**config.mk**
```make
export PLATFORM = ihp-sg13g2
export DESIGN_NAME = spi_job_sched
export DESIGN_NICKNAME = d
export VERILOG_FILES = /design/src/rtl/spi_job_sched.sv
export SDC_FILE = /design/constraint.sdc
export NUM_CORES = 1
export LEC_CHECK = 0
export BUFFER_PORTS_ARGS = -buffer_cell sg13g2_buf_2
export CAP_MARGIN = 30
export CORE_AREA = 18 18 171 174
export CTS_CLUSTER_DIAMETER = 200
export DETAILED_ROUTE_END_ITERATION = 8
export DIE_AREA = 0 0 189 192
export MAX_ROUTING_LAYER = Metal4
export PLACE_DENSITY = 0.77
export SLEW_MARGIN = 20
export SYNTH_ARGS = -nofsm -noshare
export SYNTH_HDL_FRONTEND = slang
export SYNTH_SLANG_ARGS = --single-unit
```
**constraint.sdc**
```tcl
create_clock -name CLK -period 1.9 [get_ports CLK]
set_input_delay 0.38 -clock CLK [delete_from_list [all_inputs] [get_ports CLK]]
set_output_delay 0.38 -clock CLK [all_outputs]
set_load 0.05 [all_outputs]
```
**src/rtl/spi_job_sched.sv**
```systemverilog
// spi_job_sched: job scheduler for the pseudo-SPI output engine.
//
// Descriptors (start address, word count, clock divider) are pushed into a small FIFO and run
// one at a time through the engine. Each job goes IDLE -> LOAD -> RUN -> GAP -> IDLE:
//   LOAD holds BGN low for one cycle with the new descriptor already on the engine inputs,
//   RUN holds BGN high until spi_is_done or the timeout expires, and
//   GAP keeps BGN low for GAP_CYCLES before the next job may be loaded.
// ABORT flushes the queue and, during LOAD/RUN, drops straight into GAP without a pulse.
//
// Ports:
//   CLK, RST_N          clock, asynchronous active-low reset
//   PUSH, PUSH_ADDR,    descriptor enqueue request and payload;
//   PUSH_LEN, PUSH_DIV  accepted when PUSH && PUSH_RDY && !ABORT
//   PUSH_RDY            queue not full (combinational)
//   ABORT               kill current job and flush queue
//   BGN                 engine run (low holds the engine in reset), registered
//   ADDR_BGN, DATA_LEN, descriptor presented to the engine, latched on entry to LOAD
//   FREQ_DIV
//   spi_is_done         engine completion level
//   JOB_DONE            one-cycle pulse, job completed
//   JOB_TIMEOUT         one-cycle pulse, job killed by timeout
//   BUSY                scheduler not idle or queue not empty
//   Q_COUNT             number of queued descriptors
module spi_job_sched #(
   parameter int unsigned MEMORY_ADDR_WIDTH = 9,
   parameter int unsigned RESERVED_DATA_LEN = 8,
   parameter int unsigned QUEUE_DEPTH       = 4,
   parameter int unsigned GAP_CYCLES        = 2,
   parameter int unsigned TIMEOUT_CYCLES    = 4096
) (
   input  logic                             CLK,
   input  logic                             RST_N,
   input  logic                             PUSH,
   input  logic [MEMORY_ADDR_WIDTH-1:0]     PUSH_ADDR,
   input  logic [RESERVED_DATA_LEN-1:0]     PUSH_LEN,
   input  logic [7:0]                       PUSH_DIV,
   output logic                             PUSH_RDY,
   input  logic                             ABORT,
   output logic                             BGN,
   output logic [MEMORY_ADDR_WIDTH-1:0]     ADDR_BGN,
   output logic [RESERVED_DATA_LEN-1:0]     DATA_LEN,
   output logic [7:0]                       FREQ_DIV,
   input  logic                             spi_is_done,
   output logic                             JOB_DONE,
   output logic                             JOB_TIMEOUT,
   output logic                             BUSY,
   output logic [$clog2(QUEUE_DEPTH):0]     Q_COUNT
);

   localparam int unsigned PtrW  = $clog2(QUEUE_DEPTH);
   localparam int unsigned CntW  = PtrW + 1;
   localparam int unsigned DescW = MEMORY_ADDR_WIDTH + RESERVED_DATA_LEN + 8;
   localparam int unsigned GapW  = $clog2(GAP_CYCLES + 1);

   localparam logic [CntW-1:0] Depth   = CntW'(QUEUE_DEPTH);
   localparam logic [CntW-1:0] CntOne  = CntW'(1);
   localparam logic [PtrW-1:0] PtrOne  = PtrW'(1);
   localparam logic [GapW-1:0] GapOne  = GapW'(1);
   localparam logic [GapW-1:0] GapLast = GapW'(GAP_CYCLES - 1);
   localparam logic [15:0]     TmoLast = 16'(TIMEOUT_CYCLES - 1);

   typedef enum logic [1:0] {StIdle, StLoad, StRun, StGap} state_e;

   state_e                         state_q, state_d;
   logic [DescW-1:0]               mem_q [QUEUE_DEPTH];
   logic [PtrW-1:0]                wr_ptr_q, wr_ptr_d;
   logic [PtrW-1:0]                rd_ptr_q, rd_ptr_d;
   logic [CntW-1:0]                count_q, count_d;
   logic [MEMORY_ADDR_WIDTH-1:0]   addr_q, addr_d;
   logic [RESERVED_DATA_LEN-1:0]   len_q, len_d;
   logic [7:0]                     div_q, div_d;
   logic [15:0]                    tmo_q, tmo_d;
   logic [GapW-1:0]                gap_q, gap_d;
   logic                           bgn_q, bgn_d;
   logic                           done_q, done_d;
   logic                           tmo_ev_q, tmo_ev_d;

   logic push_acc;
   logic pop;

   assign PUSH_RDY = (count_q < Depth);
   // ABORT wins over both queue operations in the same cycle.
   assign push_acc = PUSH && PUSH_RDY && !ABORT;
   assign pop      = (state_q == StIdle) && (count_q != '0) && !ABORT;

   // Job sequencing and descriptor latch.
   always_comb begin
      state_d  = state_q;
      tmo_d    = tmo_q;
      gap_d    = gap_q;
      done_d   = 1'b0;
      tmo_ev_d = 1'b0;
      addr_d   = addr_q;
      len_d    = len_q;
      div_d    = div_q;
      unique case (state_q)
         StIdle: begin
            if (pop) begin
               state_d                 = StLoad;
               {addr_d, len_d, div_d}  = mem_q[rd_ptr_q];
            end
         end
         StLoad: begin
            if (ABORT) begin
               state_d = StGap;
               gap_d   = '0;
            end else begin
               state_d = StRun;
               tmo_d   = '0;
            end
         end
         StRun: begin
            if (ABORT) begin
               state_d = StGap;
               gap_d   = '0;
            end else if (spi_is_done) begin
               done_d  = 1'b1;
               state_d = StGap;
               gap_d   = '0;
            end else if (tmo_q == TmoLast) begin
               tmo_ev_d = 1'b1;
               state_d  = StGap;
               gap_d    = '0;
            end else begin
               tmo_d = tmo_q + 16'd1;
            end
         end
         StGap: begin
            if (gap_q == GapLast) begin
               state_d = StIdle;
            end else begin
               gap_d = gap_q + GapOne;
            end
         end
         default: state_d = StIdle;
      endcase
      // Registered so BGN is high exactly while the state register holds RUN.
      bgn_d = (state_d == StRun);
   end

   // Queue pointers and occupancy.
   always_comb begin
      wr_ptr_d = wr_ptr_q;
      rd_ptr_d = rd_ptr_q;
      count_d  = count_q;
      if (ABORT) begin
         wr_ptr_d = '0;
         rd_ptr_d = '0;
         count_d  = '0;
      end else begin
         if (push_acc) wr_ptr_d = wr_ptr_q + PtrOne;
         if (pop)      rd_ptr_d = rd_ptr_q + PtrOne;
         case ({push_acc, pop})
            2'b10:   count_d = count_q + CntOne;
            2'b01:   count_d = count_q - CntOne;
            default: count_d = count_q;
         endcase
      end
   end

   always_ff @(posedge CLK or negedge RST_N) begin
      if (!RST_N) begin
         state_q  <= StIdle;
         mem_q    <= '{default: '0};
         wr_ptr_q <= '0;
         rd_ptr_q <= '0;
         count_q  <= '0;
         addr_q   <= '0;
         len_q    <= '0;
         div_q    <= '0;
         tmo_q    <= '0;
         gap_q    <= '0;
         bgn_q    <= 1'b0;
         done_q   <= 1'b0;
         tmo_ev_q <= 1'b0;
      end else begin
         state_q  <= state_d;
         wr_ptr_q <= wr_ptr_d;
         rd_ptr_q <= rd_ptr_d;
         count_q  <= count_d;
         addr_q   <= addr_d;
         len_q    <= len_d;
         div_q    <= div_d;
         tmo_q    <= tmo_d;
         gap_q    <= gap_d;
         bgn_q    <= bgn_d;
         done_q   <= done_d;
         tmo_ev_q <= tmo_ev_d;
         if (push_acc) mem_q[wr_ptr_q] <= {PUSH_ADDR, PUSH_LEN, PUSH_DIV};
      end
   end

   assign BGN         = bgn_q;
   assign ADDR_BGN    = addr_q;
   assign DATA_LEN    = len_q;
   assign FREQ_DIV    = div_q;
   assign JOB_DONE    = done_q;
   assign JOB_TIMEOUT = tmo_ev_q;
   assign Q_COUNT     = count_q;
   assign BUSY        = (state_q != StIdle) || (count_q != '0);

endmodule

```
**ihp-sg13g2_excerpts/config.mk**
```make
# Excerpt of ihp-sg13g2/config.mk
# The design's config.mk overrides what is set with ?=.
export DONT_USE_CELLS += \
sg13g2_lgcp_1 \
sg13g2_sighold \
sg13g2_slgcp_1 \
sg13g2_dfrbp_2
export IO_PLACER_V ?= Metal2
export IO_PLACER_H ?= Metal3
export CORE_MARGIN ?= 17.5
export PLACE_DENSITY ?= 0.65
export MIN_ROUTING_LAYER    ?= Metal2
export MAX_ROUTING_LAYER    ?= Metal5
```
**ihp-sg13g2_excerpts/tech.lef**
```lef
# Excerpt of ihp-sg13g2/lef/sg13g2_tech.lef
LAYER Metal1
  TYPE ROUTING ;
  DIRECTION HORIZONTAL ;
  PITCH 0.42 ;
  WIDTH 0.16 ;
END Metal1
LAYER Metal2
  TYPE ROUTING ;
  DIRECTION VERTICAL ;
  PITCH 0.48 ;
  WIDTH 0.20 ;
END Metal2
LAYER Metal3
  TYPE ROUTING ;
  DIRECTION HORIZONTAL ;
  PITCH 0.42 ;
  WIDTH 0.20 ;
END Metal3
LAYER Metal4
  TYPE ROUTING ;
  DIRECTION VERTICAL ;
  PITCH 0.48 ;
  WIDTH 0.20 ;
END Metal4
LAYER Metal5
  TYPE ROUTING ;
  DIRECTION HORIZONTAL ;
  PITCH 0.42 ;
  WIDTH 0.20 ;
END Metal5
# Excerpt of ihp-sg13g2/lef/sg13g2_stdcell.lef
SITE CoreSite
  CLASS CORE ;
  SIZE 0.48 BY 3.78 ;
END CoreSite
```
**ihp-sg13g2_excerpts/setRC.tcl**
```tcl
# Excerpt of ihp-sg13g2/setRC.tcl
# kohm/um and pF/um, for estimates until the routed wires are extracted.
set_layer_rc -layer Metal2 -resistance 2.53519E-03 -capacitance 1.69121E-04
set_layer_rc -layer Metal3 -resistance 1.54329E-03 -capacitance 1.82832E-04
set_layer_rc -layer Metal4 -resistance 6.31424E-04 -capacitance 1.66454E-04
set_layer_rc -layer Metal5 -resistance 6.84051E-04 -capacitance 8.57431E-05
set_wire_rc -signal -resistance 2.07259E-03 -capacitance 1.73072E-04
set_wire_rc -clock -resistance 2.48603E-03 -capacitance 1.44812E-04
```
**ihp-sg13g2_excerpts/cells.lib**
```liberty
/* Parts of the Liberty data used for synthesis and timing (excerpt, values as in the source).
   Cells: for some kinds of gate, the type with the most instances after synthesis of run 1. It also
   covers part of the worst setup path after layout of run 1. Delay tables are given for some arcs
   of that path, cut to the rows and columns near its slews and loads. Of an arc's conditions, only
   those that set its delay on the path are kept. Everything else is left out. */
/* ihp-sg13g2/lib/sg13g2_stdcell_typ_1p20V_25C.lib */
library (sg13g2_stdcell_typ_1p20V_25C) {
  delay_model : table_lookup;
  capacitive_load_unit (1,pf);
  leakage_power_unit : "1pW";
  time_unit : "1ns";
  voltage_unit : "1V";
  nom_temperature : 25;
  nom_voltage : 1.2;
  operating_conditions (sg13g2_stdcell_typ_1p20V_25C) {
    process : 1;
    temperature : 25;
    voltage : 1.2;
  }
  lu_table_template (TIMING_DELAY_7x7ds1) {
    variable_1 : input_net_transition;
    variable_2 : total_output_net_capacitance;
  }
  cell (sg13g2_buf_1) {
    area : 7.2576;
    cell_leakage_power : 110.317;
    pin (X) {
      direction : "output";
      function : "A";
    }
    pin (A) {
      direction : "input";
      capacitance : 0.00226339;
      rise_capacitance : 0.00229273;
      fall_capacitance : 0.00223405;
    }
  }
  cell (sg13g2_buf_2) {
    area : 9.072;
    pin (X) {
      direction : "output";
      function : "A";
      timing () {
        related_pin : "A";
        timing_sense : positive_unate;
        timing_type : combinational;
        cell_rise (TIMING_DELAY_7x7ds1) {
          index_1 ("0.3294, 0.6408");
          index_2 ("0.0468, 0.078, 0.1296");
          values ( \
            "0.229717, 0.272788, 0.344359", \
            "0.287749, 0.330368, 0.401223" \
          );
        }
      }
    }
    pin (A) {
      direction : "input";
      capacitance : 0.00261926;
      rise_capacitance : 0.002663;
      fall_capacitance : 0.00257552;
    }
  }
  cell (sg13g2_dfrbpq_1) {
    area : 48.9888;
    cell_leakage_power : 510.516;
    pin (Q) {
      direction : "output";
      function : "IQ";
      timing () {
        related_pin : "CLK";
        timing_sense : non_unate;
        timing_type : rising_edge;
        cell_fall (TIMING_DELAY_7x7ds1) {
          index_1 ("0.0186, 0.0966");
          index_2 ("0.001, 0.0234, 0.039");
          values ( \
            "0.154285, 0.209118, 0.243731", \
            "0.191894, 0.246853, 0.281603" \
          );
        }
      }
    }
    pin (CLK) {
      direction : "input";
      capacitance : 0.00276968;
      rise_capacitance : 0.00296935;
      fall_capacitance : 0.00253673;
    }
    pin (D) {
      direction : "input";
      capacitance : 0.00141962;
      rise_capacitance : 0.00140953;
      fall_capacitance : 0.00142972;
    }
    pin (RESET_B) {
      direction : "input";
      capacitance : 0.00508666;
      rise_capacitance : 0.00509659;
      fall_capacitance : 0.00507838;
    }
    ff (IQ,IQN) {
      clear : "RESET_B'";
      clocked_on : "CLK";
      next_state : "D";
    }
  }
  cell (sg13g2_mux2_1) {
    area : 18.144;
    cell_leakage_power : 246.339;
    pin (X) {
      direction : "output";
      function : "(!S*A0)+(S*A1)";
      timing () {
        related_pin : "S";
        timing_sense : negative_unate;
        timing_type : combinational;
        when : "(A0 * !A1)";
        cell_fall (TIMING_DELAY_7x7ds1) {
          index_1 ("0.0966, 0.174, 0.3294");
          index_2 ("0.001, 0.0234");
          values ( \
            "0.171992, 0.237997", \
            "0.193266, 0.259153", \
            "0.223782, 0.289763" \
          );
        }
      }
    }
    pin (A0) {
      direction : "input";
      capacitance : 0.00278055;
      rise_capacitance : 0.00282301;
      fall_capacitance : 0.00273808;
    }
    pin (A1) {
      direction : "input";
      capacitance : 0.00288461;
      rise_capacitance : 0.0029269;
      fall_capacitance : 0.00284232;
    }
    pin (S) {
      direction : "input";
      capacitance : 0.00505031;
      rise_capacitance : 0.00509659;
      fall_capacitance : 0.00500403;
    }
  }
  cell (sg13g2_nand3_1) {
    area : 9.072;
    cell_leakage_power : 87.1848;
    pin (Y) {
      direction : "output";
      function : "!(A*B*C)";
    }
    pin (A) {
      direction : "input";
      capacitance : 0.00287977;
      rise_capacitance : 0.00291574;
      fall_capacitance : 0.0028438;
    }
    pin (B) {
      direction : "input";
      capacitance : 0.00300949;
      rise_capacitance : 0.00311491;
      fall_capacitance : 0.00290407;
    }
    pin (C) {
      direction : "input";
      capacitance : 0.00297917;
      rise_capacitance : 0.00310025;
      fall_capacitance : 0.00285809;
    }
  }
  cell (sg13g2_nor2_1) {
    area : 7.2576;
    cell_leakage_power : 82.9235;
    pin (Y) {
      direction : "output";
      function : "!(A+B)";
    }
    pin (A) {
      direction : "input";
      capacitance : 0.00304068;
      rise_capacitance : 0.00301218;
      fall_capacitance : 0.00306918;
    }
    pin (B) {
      direction : "input";
      capacitance : 0.00291906;
      rise_capacitance : 0.00299277;
      fall_capacitance : 0.00284534;
    }
  }
  cell (sg13g2_nor2b_1) {
    area : 9.072;
    pin (Y) {
      direction : "output";
      function : "!(A+!B_N)";
      timing () {
        related_pin : "B_N";
        timing_sense : positive_unate;
        timing_type : combinational;
        cell_rise (TIMING_DELAY_7x7ds1) {
          index_1 ("0.0966, 0.174");
          index_2 ("0.0648, 0.108");
          values ( \
            "0.475574, 0.724119", \
            "0.49739, 0.746092" \
          );
        }
      }
    }
    pin (A) {
      direction : "input";
      capacitance : 0.00292348;
      rise_capacitance : 0.00299738;
      fall_capacitance : 0.00284958;
    }
    pin (B_N) {
      direction : "input";
      capacitance : 0.00226593;
      rise_capacitance : 0.00229613;
      fall_capacitance : 0.00223574;
    }
  }
  cell (sg13g2_nor2b_2) {
    area : 12.7008;
    pin (Y) {
      direction : "output";
      function : "!(A+!B_N)";
      timing () {
        related_pin : "B_N";
        timing_sense : positive_unate;
        timing_type : combinational;
        cell_rise (TIMING_DELAY_7x7ds1) {
          index_1 ("0.0966, 0.174, 0.3294");
          index_2 ("0.001, 0.0468, 0.078");
          values ( \
            "0.116584, 0.252127, 0.34221", \
            "0.14183, 0.278166, 0.368214", \
            "0.178896, 0.316831, 0.406917" \
          );
        }
      }
    }
    pin (A) {
      direction : "input";
      capacitance : 0.00567165;
      rise_capacitance : 0.00582798;
      fall_capacitance : 0.00551533;
    }
    pin (B_N) {
      direction : "input";
      capacitance : 0.00268047;
      rise_capacitance : 0.00272502;
      fall_capacitance : 0.00263592;
    }
  }
}
```
=== Word-level counts from Yosys, hierarchy flattened ===
Index checks and enable logic that the tools add are counted.

* Equality and inequality tests: 15
* Magnitude comparators: 4
* Bitwise logic cells: 2
* $add $sub $neg: 6
* Reductions and logical operators: 18
* Multiplexer cells: 37

{| class="wikitable"
|+ Operators with widths
! kind !! number
|-
| 100-bit bitwise mux || 1
|-
| 25-bit 2-to-1 mux || 3
|-
| 16-bit 2-to-1 mux || 4
|-
| 25-bit binary-select mux with 2-bit select || 1
|-
| 25-bit demux with 2-bit select || 1
|-
| 16-bit case mux with 2 select lines || 1
|-
| 2-bit 2-to-1 mux || 14
|-
| 16-bit by 1-bit adder with 16-bit output (second input constant) || 1
|-
| 16-bit by 12-bit equality test with 1-bit output (second input constant) || 1
|-
| 2-bit inequality test (second input constant) || 6
|-
| 3-bit nonzero test || 3
|-
| 2-bit equality test (second input constant) || 4
|-
| 1-bit 2-to-1 mux || 8
|-
| 2-bit case mux with 4 select lines || 1
|-
| 2-bit nonzero test || 4
|-
| 2-bit by 1-bit adder with 2-bit output (second input constant) || 3
|-
| 2-bit by 1-bit equality test with 1-bit output (second input constant) || 3
|-
| 3-bit greater-or-equal comparator (second input constant) || 2
|-
| 2-bit NOT with 3-bit output || 2
|-
| 2-bit case mux with 3 select lines || 1
|-
| 3-bit case mux with 2 select lines || 1
|-
| 1-bit logical AND || 5
|-
| 5-bit AND reduction || 1
|-
| 4-bit inequality test (second input constant) || 1
|-
| 10 further kinds || 10
|}

* Register bits: 155
* Output and inout port bits: 33
* Word-level logic and storage cells: 98
* Bits of input ports: 30

=== Longest topological paths before layout ===
Gate-level depths: netlist of run 1.

* Depth in word-level cells: 6
* Gate-level depth with buffers: 9
* Depth with buffers taken out: 6

=== Least setup slack after synthesis of run 1 ===
Ideal clock, no wire load.

* Path kind: register to register
* Start: register count_q[0] (netlist: Q_COUNT[0])
* End: register addr_q[0] (netlist: ADDR_BGN[0])
* Library setup time: 0.123 ns
* Cell stages (with the launch flop): 8
* Data arrival time: 1.248 ns
* Period minus slack after synthesis: 1.372 ns
* Path buffers: 3
* Slack: 0.528 ns
* Required time: 1.777 ns
* Cell sequence: dfrbpq_1 buf_1 nor3_1 nor2b_2 nor2b_1 buf_2 buf_2 mux2_1

* Word-level cells in the longest chain between the ends: 4

{| class="wikitable"
|+ RTL lines
! element !! line !! RTL
|-
| from (decl) || 68 || <nowiki>logic [CntW-1:0] count_q, count_d;</nowiki>
|-
| from (signal assigned) || 180 || <nowiki>count_q <= count_d;</nowiki>
|-
| 3-bit nonzero test || 84 || <nowiki>assign pop = (state_q == StIdle) && (count_q != '0) && !ABORT;</nowiki>
|-
| 1-bit logical AND (2 in series) || 84 ||
|-
| 2-bit AND reduction (no source line) || -- ||
|-
| to (signal assigned) || 181 || <nowiki>addr_q <= addr_d;</nowiki>
|-
| to (decl) || 69 || <nowiki>logic [MEMORY_ADDR_WIDTH-1:0] addr_q, addr_d;</nowiki>
|}

Every way passes these cells.
A chain may end at the register's enable or synchronous reset.

=== Final worst setup path of run 1 ===
* Start: register state_q[0]
* End: register addr_q[5] (netlist: ADDR_BGN[5])

* Word-level cells in the longest chain between the ends: 4

{| class="wikitable"
|+ RTL lines
! element !! line !! RTL
|-
| from (decl) || 64 || <nowiki>state_e state_q, state_d;</nowiki>
|-
| from (signal assigned) || 163 || <nowiki>state_q <= StIdle;</nowiki>
|-
| from (signal assigned) || 177 || <nowiki>state_q <= state_d;</nowiki>
|-
| 2-bit logical NOT * || 84, 96 ||
|-
| 1-bit logical AND (2 in series) || 84 ||
|-
| 2-bit AND reduction (no source line) * || -- ||
|}

Every way passes the cells marked *; elsewhere a longest branch is shown, timed or not.

=== The excerpt's cells in the synthesized netlist of run 1 ===
{| class="wikitable"
|+ Cells by type
! cell type !! number !! area (µm²)
|-
| dfrbpq_1 || 155 || 7593.3
|-
| mux2_1 || 127 || 2304.3
|-
| buf_1 || 26 || 188.7
|-
| nor2_1 || 21 || 152.4
|-
| nand3_1 || 16 || 145.2
|-
| buf_2 || 9 || 81.6
|-
| nor2b_1 || 4 || 36.3
|-
| nor2b_2 || 1 || 12.7
|-
| types not in the excerpt (25) || 144 || 2162.7
|-
| all cells || 503 || 12677.1
|}

=== Worst setup path after layout of run 1, arc by arc ===
Loads are pin plus wire capacitance. Wire resistance can move a delay away from a plain table lookup.

* Path kind: register to register
* Launch clock arrival: 0.3642 ns

{| class="wikitable"
|+ Arcs
! cell type !! arc !! edge in and out !! wire delay to the input (ns) !! slew at the input (ns) !! load capacitance (pF) !! cell delay (ns)
|-
| dfrbpq_1 || CLK -> Q || rise -> fall || 0.0000 || 0.0261 || 0.0286 || 0.2243
|-
| nor2_1 || A -> Y || fall -> rise || 0.0002 || 0.0933 || 0.0172 || 0.1643
|-
| nor2b_2 || B_N -> Y || rise -> rise || 0.0002 || 0.1609 || 0.0323 || 0.2305
|-
| nor2b_1 || B_N -> Y || rise -> rise || 0.0006 || 0.1509 || 0.0665 || 0.4996
|-
| buf_2 || A -> X || rise -> rise || 0.0011 || 0.5518 || 0.0624 || 0.2916
|-
| mux2_1 || S -> X || rise -> fall || 0.0019 || 0.1380 || 0.0040 || 0.1922
|}

* Data arrival time: 1.9707 ns
* Required time: 2.1516 ns
* Slack: 0.1809 ns

==> results of run 1 <==
synth_stat cells:
| master | count | area, um^2 |
|---|---|---|
| dfrbpq_1 | 155 | 7590 |
| or4_1 | 1 | 14.5 |
| a21oi_1 | 13 | 118 |
| a22oi_1 | 3 | 32.5 |
| inv_1 | 15 | 81.6 |
| mux2_1 | 127 | 2300 |
| nand4_1 | 6 | 65.3 |
| buf_2 | 9 | 81.6 |
| buf_1 | 26 | 189 |
| nor2b_2 | 1 | 12.7 |
| mux4_1 | 25 | 953 |
| a21o_1 | 4 | 50.8 |
| nand3b_1 | 3 | 38.1 |
| nor2b_1 | 4 | 36.3 |
| nand3_1 | 16 | 145 |
| and4_1 | 3 | 43.5 |
| nand2_1 | 16 | 116 |
| o21ai_1 | 16 | 145 |
| xor2_1 | 3 | 43.5 |
| nor4_2 | 1 | 21.8 |
| nor3_2 | 2 | 32.7 |
| a21oi_2 | 4 | 58.1 |
| nand2b_1 | 6 | 54.4 |
| nor3_1 | 8 | 72.6 |
| and3_1 | 2 | 25.4 |
| buf_4 | 1 | 14.5 |
| mux2_2 | 1 | 20.0 |
| nor2_1 | 21 | 152 |
| buf_16 | 1 | 45.4 |
| inv_2 | 1 | 7.26 |
| nor4_1 | 3 | 32.7 |
| xnor2_1 | 4 | 58.1 |
| or2_1 | 2 | 18.1 |
stage by stage:
step	utilization	setup WS [ns]	power [uW]	std cells	cell area [um^2]
after floorplan	-	0.528	8170	503	12700
after global placement	0.569	0.198	8690	598	13500
after detailed placement	0.569	0.174	8790	598	13500
after CTS	0.634	0.167	12400	652	15000
after global routing	0.634	0.0849	12800	652	15000
final	0.634	0.181	12400	652	15000
power groups by stage:
stage	Combinational, uW	Clock [uW]	Sequential (uW)
2_1_floorplan	1360	0	6810
3_3_place_gp	2190	0	6510
3_5_place_dp	2250	0	6550
4_1_cts	2260	3630	6520
5_1_grt	2410	3780	6620
6_report	2240	3600	6510
cells in the final DEF, fill, tap and decap left out:
cell type | Yosys | routed
nor4_2 | 1 | 1
nor3_2 | 2 | 2
xnor2_1 | 4 | 4
buf_2 | 9 | 69
a21oi_2 | 4 | 4
nand2_1 | 16 | 16
and4_1 | 3 | 3
o21ai_1 | 16 | 16
nor4_1 | 3 | 3
buf_8 | 0 | 35
buf_4 | 1 | 1
inv_1 | 15 | 20
inv_2 | 1 | 1
a21o_1 | 4 | 4
nor3_1 | 8 | 8
mux2_1 | 127 | 127
nor2b_1 | 4 | 4
or2_1 | 2 | 2
nand4_1 | 6 | 6
mux4_1 | 25 | 25
xor2_1 | 3 | 3
buf_16 | 1 | 16
or4_1 | 1 | 1
mux2_2 | 1 | 1
and3_1 | 2 | 2
buf_1 | 26 | 60
a21oi_1 | 13 | 13
a22oi_1 | 3 | 3
nand2b_1 | 6 | 6
nand3_1 | 16 | 16
nor2b_2 | 1 | 1
dfrbpq_1 | 155 | 155
nand3b_1 | 3 | 3
nor2_1 | 21 | 21
cell type report:
class,instances,area [um^2]
clock inverters,5,27.2
flip-flops and latches,155,7590
clock buffers,49,1500
inverters,16,88.9
fillers,1046,8650
repair buffers,132,1120
multi-input cells,295,4660
registers in the layout, indices dropped and copies added (netlist names):
register,cells
ADDR_BGN,9
BGN,1
DATA_LEN,8
FREQ_DIV,8
JOB_DONE,1
JOB_TIMEOUT,1
Q_COUNT,3
gap_q,2
mem_q,100
rd_ptr_q,2
state_q,2
tmo_q,16
wr_ptr_q,2
worst paths after layout:
check / from / endpoint / depth (start not counted)
max in group asynchronous: RST_N / mem_q[89]$_DFFE_PN0P_ / 4
setup reg to reg: state_q[0]$_DFF_PN0_ / ADDR_BGN[5]$_DFFE_PN0P_ / 5
hold / removal: ABORT / rd_ptr_q[0]$_DFFE_PN0P_ / 2
setup / recovery: state_q[0]$_DFF_PN0_ / ADDR_BGN[5]$_DFFE_PN0P_ / 5
hold reg to reg: gap_q[1]$_DFFE_PN0P_ / gap_q[1]$_DFFE_PN0P_ / 2
min in group asynchronous: RST_N / mem_q[99]$_DFFE_PN0P_ / 3
worst register-to-register path, delay by kind of cell, from the launching register on:
kind / cells / stage delay [ns]
flops: 1 / 0.22
mux: 1 / 0.19
simple gates: 3 / 0.89
buf+inv: 1 / 0.29
cells by family after synthesis:
| logic type | Yosys count | share of synthesized area |
|---|---|---|
| compound gates | 40 | 0.0319 |
| buf+inv | 53 | 0.0331 |
| simple gates | 95 | 0.0696 |
| flops | 155 | 0.599 |
| xor+xnor | 7 | 0.00801 |
| mux | 153 | 0.258 |
layer usage:
metal	share of wire	routed length [um]	up-vias
Metal1	-	-	2270
Metal2	0.54	11400	2058
Metal3	0.44	9160	66
Metal4	0.017	358	0
Metal5	0	0	-
==> key figures, run 1 <==
Timing
  – Relative slew margins: 0.780
  – Total Neg Setup Slack: 0 ns
  – Clock Skew: 0.00905 ns
  – Max Transition Viols Final: 0
  – Final setup viols: 0
  – Fmax: about 580 MHz
  – Worst Tran Pin Value: between 0.5 and 0.6 ns
  – Period utilization: 0.905
  – Max-fanout violation count: 1
  – Final worst path period need: around 1.7 ns
  – RSZ-0062 raised after global routing: false
  – Final hold slack: roughly 0.19 ns
  – Endpoints failing hold: 0

Placed design
  – Port Buffers: 62
  – Final RePlAce weighted congestion: about 0.62
  – Hpwl dp: between 15 and 20 mm

Detailed routing
  – WL final: between 20 and 25 mm
  – First-pass DRT Iterations: 6
  – Vias per cell: around 6.7
  – WL per Instance: 32.0 um
  – Initial DRC Count: about 220
  – Vias: between 4,000 and 5,000
  – DRC errors left: 0
  – Post-detailed-route count of antenna-violating nets: 0

Synthesis
  – Synth warn: 1
  – Yosys cell types: 33
  – Yosys reg bits: roughly 160
  – Synth Net Count: roughly 530
  – Post-Syn Instances: slightly above 500
  – Syn avg cell area: about 25 um^2
  – Mapped Area: about 13,000 um^2
  – Seq/Total Area, Yosys: 0.599

Die
  – Die height: around 190 um
  – Die X: 189 um
  – Row count: 41
  – Core box area: between 20,000 and 25,000 um^2
  – # IOs: 63
  – Num tapcells: 0
  – Starting density of the core: 0.536
  – Die area: 36,300 um^2

Critical path
  – Worst path cell trace: nor2_1 > nor2b_2 > nor2b_1 > buf_2 > mux2_1
  – Worst path slowest cell: nor2b_1
  – Top delay family on crit path: simple AND/OR/NAND/NOR gates
  – Required @ worst endpoint: 2.15 ns
  – CP Buf/Inv Count: 1
  – Max Fanout on Critical Path: 8
  – Setup CP Type: flip-flop to flip-flop
  – CP Capture Type: flip-flop
  – R2R Setup Slk: 0.18 ns
  – Slowest Stage Delay on Critical Path: 0.50 ns
  – CP arrival: roughly 2.0 ns
  – CP Launch Type: flip-flop

Global routing
  – First-pass GRT wire length: 33.1 mm
  – Largest net degree at the start of global routing: 17
  – GR Util Metal2: 0.203
  – Metal3 Usage GRT: 0.123
  – Initial antenna violation count: 0
  – Overflow after GRT: 0
  – Grt Metal4 use: 0
  – GRT Resource Usage Total: 0.110
  – Vias in the first global route: just under 5,000
  – GR peak layer: Metal2

Finish
  – Share of cells above drive strength 1: 0.201
  – Fin nets: around 680
  – Diode count: 0
  – Area Growth Syn to Fin: 18.3%

Power
  – Comb power frac: 0.181
  – VDD IR max: ~6700 uV
  – P_sw: approximately 2700 uW
  – Internal Power: roughly 9700 uW
  – Clock share of power: 0.291
  – Power density cells: a little over 800 nW/um^2
  – P_leak: about 0.67 uW
  – Switching Share: 0.217
  – Share of power burned in registers: 0.527

Clock tree
  – Post-CTS Setup Inserts: 0
  – Root Driver: buf_8
  – Post-CTS sizing: 0
  – CTS tree: built
  – Total CTS buffers: 49
  – CTS H-tree lvls: 5
  – Cts hold-fix bufs: 0
  – Worst-path clk slew: roughly 0.030 ns
  – Clock Sinks: 155
  – Clock buffer depth: 3
  – Clock Latency Late Sink: between 0.3 and 0.4 ns

Status
  – Failing checks: max-fanout violations
  – Status: finished with violations

Hold path
  – HP Class: primary input to flip-flop

Flow run
  – Number of max-cap violations: 0
(Power assumes the default switching activity.)
==> inputs of run 2 (changes only) <==
--- a/config.mk
+++ b/config.mk
@@ -11,7 +11,6 @@
 export CTS_CLUSTER_DIAMETER = 200
 export DETAILED_ROUTE_END_ITERATION = 8
 export DIE_AREA = 0 0 189 192
-export MAX_ROUTING_LAYER = Metal4
 export PLACE_DENSITY = 0.77
 export SLEW_MARGIN = 20
 export SYNTH_ARGS = -nofsm -noshare
==> key figures, run 2 (synthesis gave the netlist of run 1 again) <==
Status
  – Status: finished with violations
  – Failing checks: max-fanout violations

Finish
  – Max FFs per register: 100
  – Area Growth Syn to Fin: 18.3%
  – Commonest cells after routing, fill and taps aside: dfrbpq_1 (155), mux2_1 (127), buf_2 (69)
  – Final Non-Filler Cells: roughly 650
  – Biggest register: mem_q
  – Fin nets: about 680
  – Most common cell after layout, fill and taps aside: dfrbpq_1
  – Multi-input combinational cell area: about 4700 um^2
  – Share of cells above drive strength 1: 0.201
  – # fillers: 1,046
  – Diode count: 0
  – Seq. cell area: about 7600 um^2

Die
  – Die area: 36,300 um^2
  – Row count: 41
  – # IOs: 63
  – Num tapcells: 0
  – Die X: between 150 and 200 um
  – Core box area: 23,700 um^2
  – Die height: between 150 and 200 um
  – Starting density of the core: 0.536

Global routing
  – Largest net degree at the start of global routing: 17
  – Initial antenna violation count: 0
  – First-pass GRT wire length: around 33 mm
  – Vias in the first global route: 4,798
  – Overflow after GRT: 0
  – GRT Resource Usage Total: 0.0789

Power
  – Power density cells: 824 nW/um^2
  – VDD IR max: 6670 uV
  – P_leak: about 0.67 uW

Critical path
  – Required @ worst endpoint: 2.15 ns
  – Setup CP Type: flip-flop to flip-flop
  – Max Fanout on Critical Path: 8
  – CP arrival: approximately 2.0 ns
  – CP Launch Type: flip-flop
  – CP Capture Type: flip-flop

Timing
  – Final worst path period need: 1.71 ns
  – RSZ-0062 raised after global routing: false
  – Final hold slack: around 0.19 ns
  – Max-fanout violation count: 1
  – Relative slew margins: 0.783
  – Period utilization: 0.902
  – Endpoints failing hold: 0
  – Clock Skew: ~0.006 ns
  – Total Neg Setup Slack: 0 ns
  – Max Transition Viols Final: 0
  – Worst Tran Pin Value: 0.544 ns
  – Final setup viols: 0
  – Fmax: 583 MHz

Detailed routing
  – Vias: ~4,400
  – WL final: around 21 mm
  – Post-detailed-route count of antenna-violating nets: 0
  – WL per Instance: between 30 and 40 um
  – Vias per cell: 6.77
  – DRC errors left: 0
  – First-pass DRT Iterations: 4
  – Initial DRC Count: 225

Clock tree
  – Worst-path clk slew: roughly 0.030 ns
  – Clock Sinks: about 160
  – CTS tree: built
  – CTS H-tree lvls: 5
  – Root Driver: buf_8
  – Clock Latency Late Sink: about 0.37 ns
  – Post-CTS Setup Inserts: 0
  – Clock buffer depth: 3
  – Cts hold-fix bufs: 0
  – Post-CTS sizing: 0
  – Total CTS buffers: 49

Placed design
  – Port Buffers: 62
  – Hpwl dp: 15.2 mm
  – Final RePlAce weighted congestion: 0.501
  – Placed cells: between 500 and 600

Hold path
  – HP Class: primary input to flip-flop

Flow run
  – Number of max-cap violations: 0
==> run 2: cell counts in the layout (fill, tap and decap cells not counted) <==
Identical to the previous run, type by type.
==> run 2: cell type report <==
type | instances | share of cell area
clock buffers | 49 | 0.100
clock inverters | 5 | 0.00181
inverters | 16 | 0.00593
multi-input cells | 295 | 0.311
flip-flops and latches | 155 | 0.506
repair buffers | 132 | 0.0749
==> run 2: worst max-delay path, stage by stage, from the launching register on <==
cell	delay (ns)
dfrbpq_1	0.22
nor2_1	0.16
nor2b_2	0.23
nor2b_1	0.49
buf_2	0.29
mux2_1	0.19
==> run 2: worst paths after layout <==
kind	start	end	slack (ns)	cells past startpoint
setup reg to reg	state_q[0]$_DFF_PN0_	ADDR_BGN[5]$_DFFE_PN0P_	0.19	5
setup / recovery	state_q[0]$_DFF_PN0_	ADDR_BGN[5]$_DFFE_PN0P_	0.19	5
max in group asynchronous	RST_N	mem_q[89]$_DFFE_PN0P_	1.09	4
hold / removal	ABORT	rd_ptr_q[0]$_DFFE_PN0P_	0.19	2
min in group asynchronous	RST_N	mem_q[74]$_DFFE_PN0P_	0.41	3
hold reg to reg	gap_q[1]$_DFFE_PN0P_	gap_q[1]$_DFFE_PN0P_	0.30	2
==> run 2: where the power goes <==
group          internal (uW)  switching [uW]
logic                   1130            1110
registers               6050             472
clock network           2500            1100
total                   9670            2680
==> run 2: routing by layer <==
| layer | vias up | wire length, um | GRT usage |
|---|---|---|---|
| Metal1 | 2265 | - | - |
| Metal2 | 2065 | 11300 | 0.202 |
| Metal3 | 83 | 9120 | 0.123 |
| Metal4 | 0 | 447 | 0 |
| Metal5 | - | 0 | 0 |
==> run 2: per-stage QoR <==
| step | total power (uW) | instance area (um^2) | utilization | setup WS [ns] |
|---|---|---|---|---|
| CTS | 12400 | 15000 | 0.634 | 0.167 |
| floorplan | 8170 | 12700 | - | 0.528 |
| finish | 12400 | 15000 | 0.634 | 0.186 |
| global route | 12800 | 15000 | 0.634 | 0.0657 |
| detailed placement | 8790 | 13500 | 0.569 | 0.174 |
| global placement | 8690 | 13500 | 0.569 | 0.198 |
==> inputs of run 3 (changes only) <==
--- a/config.mk
+++ b/config.mk
@@ -11,7 +11,7 @@
 export CTS_CLUSTER_DIAMETER = 200
 export DETAILED_ROUTE_END_ITERATION = 8
 export DIE_AREA = 0 0 189 192
-export PLACE_DENSITY = 0.77
+export PLACE_DENSITY_LB_ADDON = 0.08
 export SLEW_MARGIN = 20
 export SYNTH_ARGS = -nofsm -noshare
 export SYNTH_HDL_FRONTEND = slang
==> key figures, run 3 (synthesis gave the netlist of run 1 again) <==
Status
  – Status: finished with violations
  – Failing checks: max-fanout violations

Finish
  – Max FFs per register: 100
  – Most common cell after layout, fill and taps aside: dfrbpq_1
  – Fin nets: slightly below 700
  – # fillers: between 1,000 and 1,500
  – Area Growth Syn to Fin: 18.6%
  – Share of cells above drive strength 1: 0.210
  – Biggest register: mem_q
  – Utilization after layout: 0.635
  – Diode count: 0
  – Commonest cells after routing, fill and taps aside: dfrbpq_1 (155), mux2_1 (127), buf_2 (72)

Detailed routing
  – Initial DRC Count: 205
  – Vias per cell: between 6 and 7
  – WL final: approximately 21 mm
  – Post-detailed-route count of antenna-violating nets: 0
  – Vias: between 4,000 and 5,000
  – First-pass DRT Iterations: 4
  – DRC errors left: 0
  – WL per Instance: roughly 32 um

Power
  – VDD IR max: ~5000 uV
  – Power density cells: approximately 820 nW/um^2
  – Final Power: between 10,000 and 15,000 uW
  – P_leak: ~0.66 uW

Critical path
  – Worst path slowest cell: nor4_2
  – Worst path cell trace: nand4_1 > nor4_2 > buf_1 > a21oi_2 > mux2_2
  – CP Buf/Inv Count: 1
  – Top delay family on crit path: simple AND/OR/NAND/NOR gates
  – Slowest Stage Delay on Critical Path: about 0.38 ns
  – CP Launch Type: flip-flop
  – Max Fanout on Critical Path: 8
  – Setup CP Type: flip-flop to flip-flop
  – CP arrival: about 1.8 ns
  – CP Capture Type: flip-flop
  – Required @ worst endpoint: 2.15 ns

Placed design
  – Port Buffers: 62
  – Hpwl dp: between 15 and 20 mm
  – Final RePlAce weighted congestion: approximately 0.49

Timing
  – Final hold slack: roughly 0.17 ns
  – Total Neg Setup Slack: 0 ns
  – Final setup viols: 0
  – Fmax: ~660 MHz
  – Max-fanout violation count: 1
  – Final worst path period need: 1.51 ns
  – Period utilization: 0.794
  – Max Transition Viols Final: 0
  – Clock Skew: approximately 0.0052 ns
  – Endpoints failing hold: 0
  – Relative slew margins: 0.862
  – Worst Tran Pin Value: 0.346 ns
  – RSZ-0062 raised after global routing: false

Die
  – # IOs: between 60 and 70
  – Num tapcells: 0
  – Core box area: roughly 24,000 um^2
  – Starting density of the core: 0.536
  – Die X: approximately 190 um
  – Die height: 192 um
  – Die area: approximately 36,000 um^2
  – Row count: slightly above 40

Clock tree
  – Root Driver: buf_8
  – Clock Latency Late Sink: roughly 0.37 ns
  – Post-CTS Setup Inserts: 0
  – CTS tree: built
  – Post-CTS sizing: 0
  – Total CTS buffers: between 40 and 50
  – Clock Sinks: 155
  – Cts hold-fix bufs: 0
  – CTS H-tree lvls: 5
  – Clock buffer depth: 3
  – Worst-path clk slew: 0.02 ns

Hold path
  – HP Class: primary input to flip-flop

Global routing
  – Overflow after GRT: 0
  – Largest net degree at the start of global routing: 17
  – Initial antenna violation count: 0
  – First-pass GRT wire length: around 33 mm
  – Vias in the first global route: 4,761
  – GRT Resource Usage Total: 0.0806

Flow run
  – Number of max-cap violations: 0
run 3: per-layer routing:
| layer | track usage | vias to the layer above | routed length (um) |
|---|---|---|---|
| Metal1 | - | 2261 | - |
| Metal2 | 0.206 | 1997 | 11600 |
| Metal3 | 0.126 | 27 | 9230 |
| Metal4 | 0 | 0 | 132 |
| Metal5 | 0 | - | 0 |
run 3: path summary, 6_finish.rpt:
check	startpoint	to	slack, ns	cells past startpoint
max in group asynchronous	RST_N	DATA_LEN[4]$_DFFE_PN0P_	1.03	4
min in group asynchronous	RST_N	mem_q[70]$_DFFE_PN0P_	0.40	2
worst min-delay path	ABORT	rd_ptr_q[0]$_DFFE_PN0P_	0.17	2
worst min register to register	FREQ_DIV[4]$_DFFE_PN0P_	FREQ_DIV[4]$_DFFE_PN0P_	0.31	1
worst max register to register	tmo_q[0]$_DFFE_PN0P_	tmo_q[0]$_DFFE_PN0P_	0.39	5
worst max-delay path	tmo_q[0]$_DFFE_PN0P_	tmo_q[0]$_DFFE_PN0P_	0.39	5
run 3: metrics by stage:
| stage | std cells | setup slack (ns) | instance area (um^2) |
|---|---|---|---|
| floorplan | 503 | 0.528 | 12700 |
| global placement | 597 | 0.375 | 13500 |
| detailed placement | 597 | 0.338 | 13500 |
| CTS | 651 | 0.391 | 15000 |
| global route | 651 | 0.293 | 15000 |
| finish | 651 | 0.391 | 15000 |
run 3: area by class of cell:
cell class / count / area (um^2) / share of cell area
sequential: 155 / 7590 / 0.505
multi-input combinational: 295 / 4660 / 0.310
clock buffer: 49 / 1500 / 0.100
timing repair buffer: 131 / 1150 / 0.0767
inverter: 16 / 88.9 / 0.00592
clock inverter: 5 / 27.2 / 0.00181
run 3: power breakdown:
part / internal (uW) / switching [uW]
clock: 2500 / 1090
combinational: 1130 / 1100
sequential: 6050 / 468
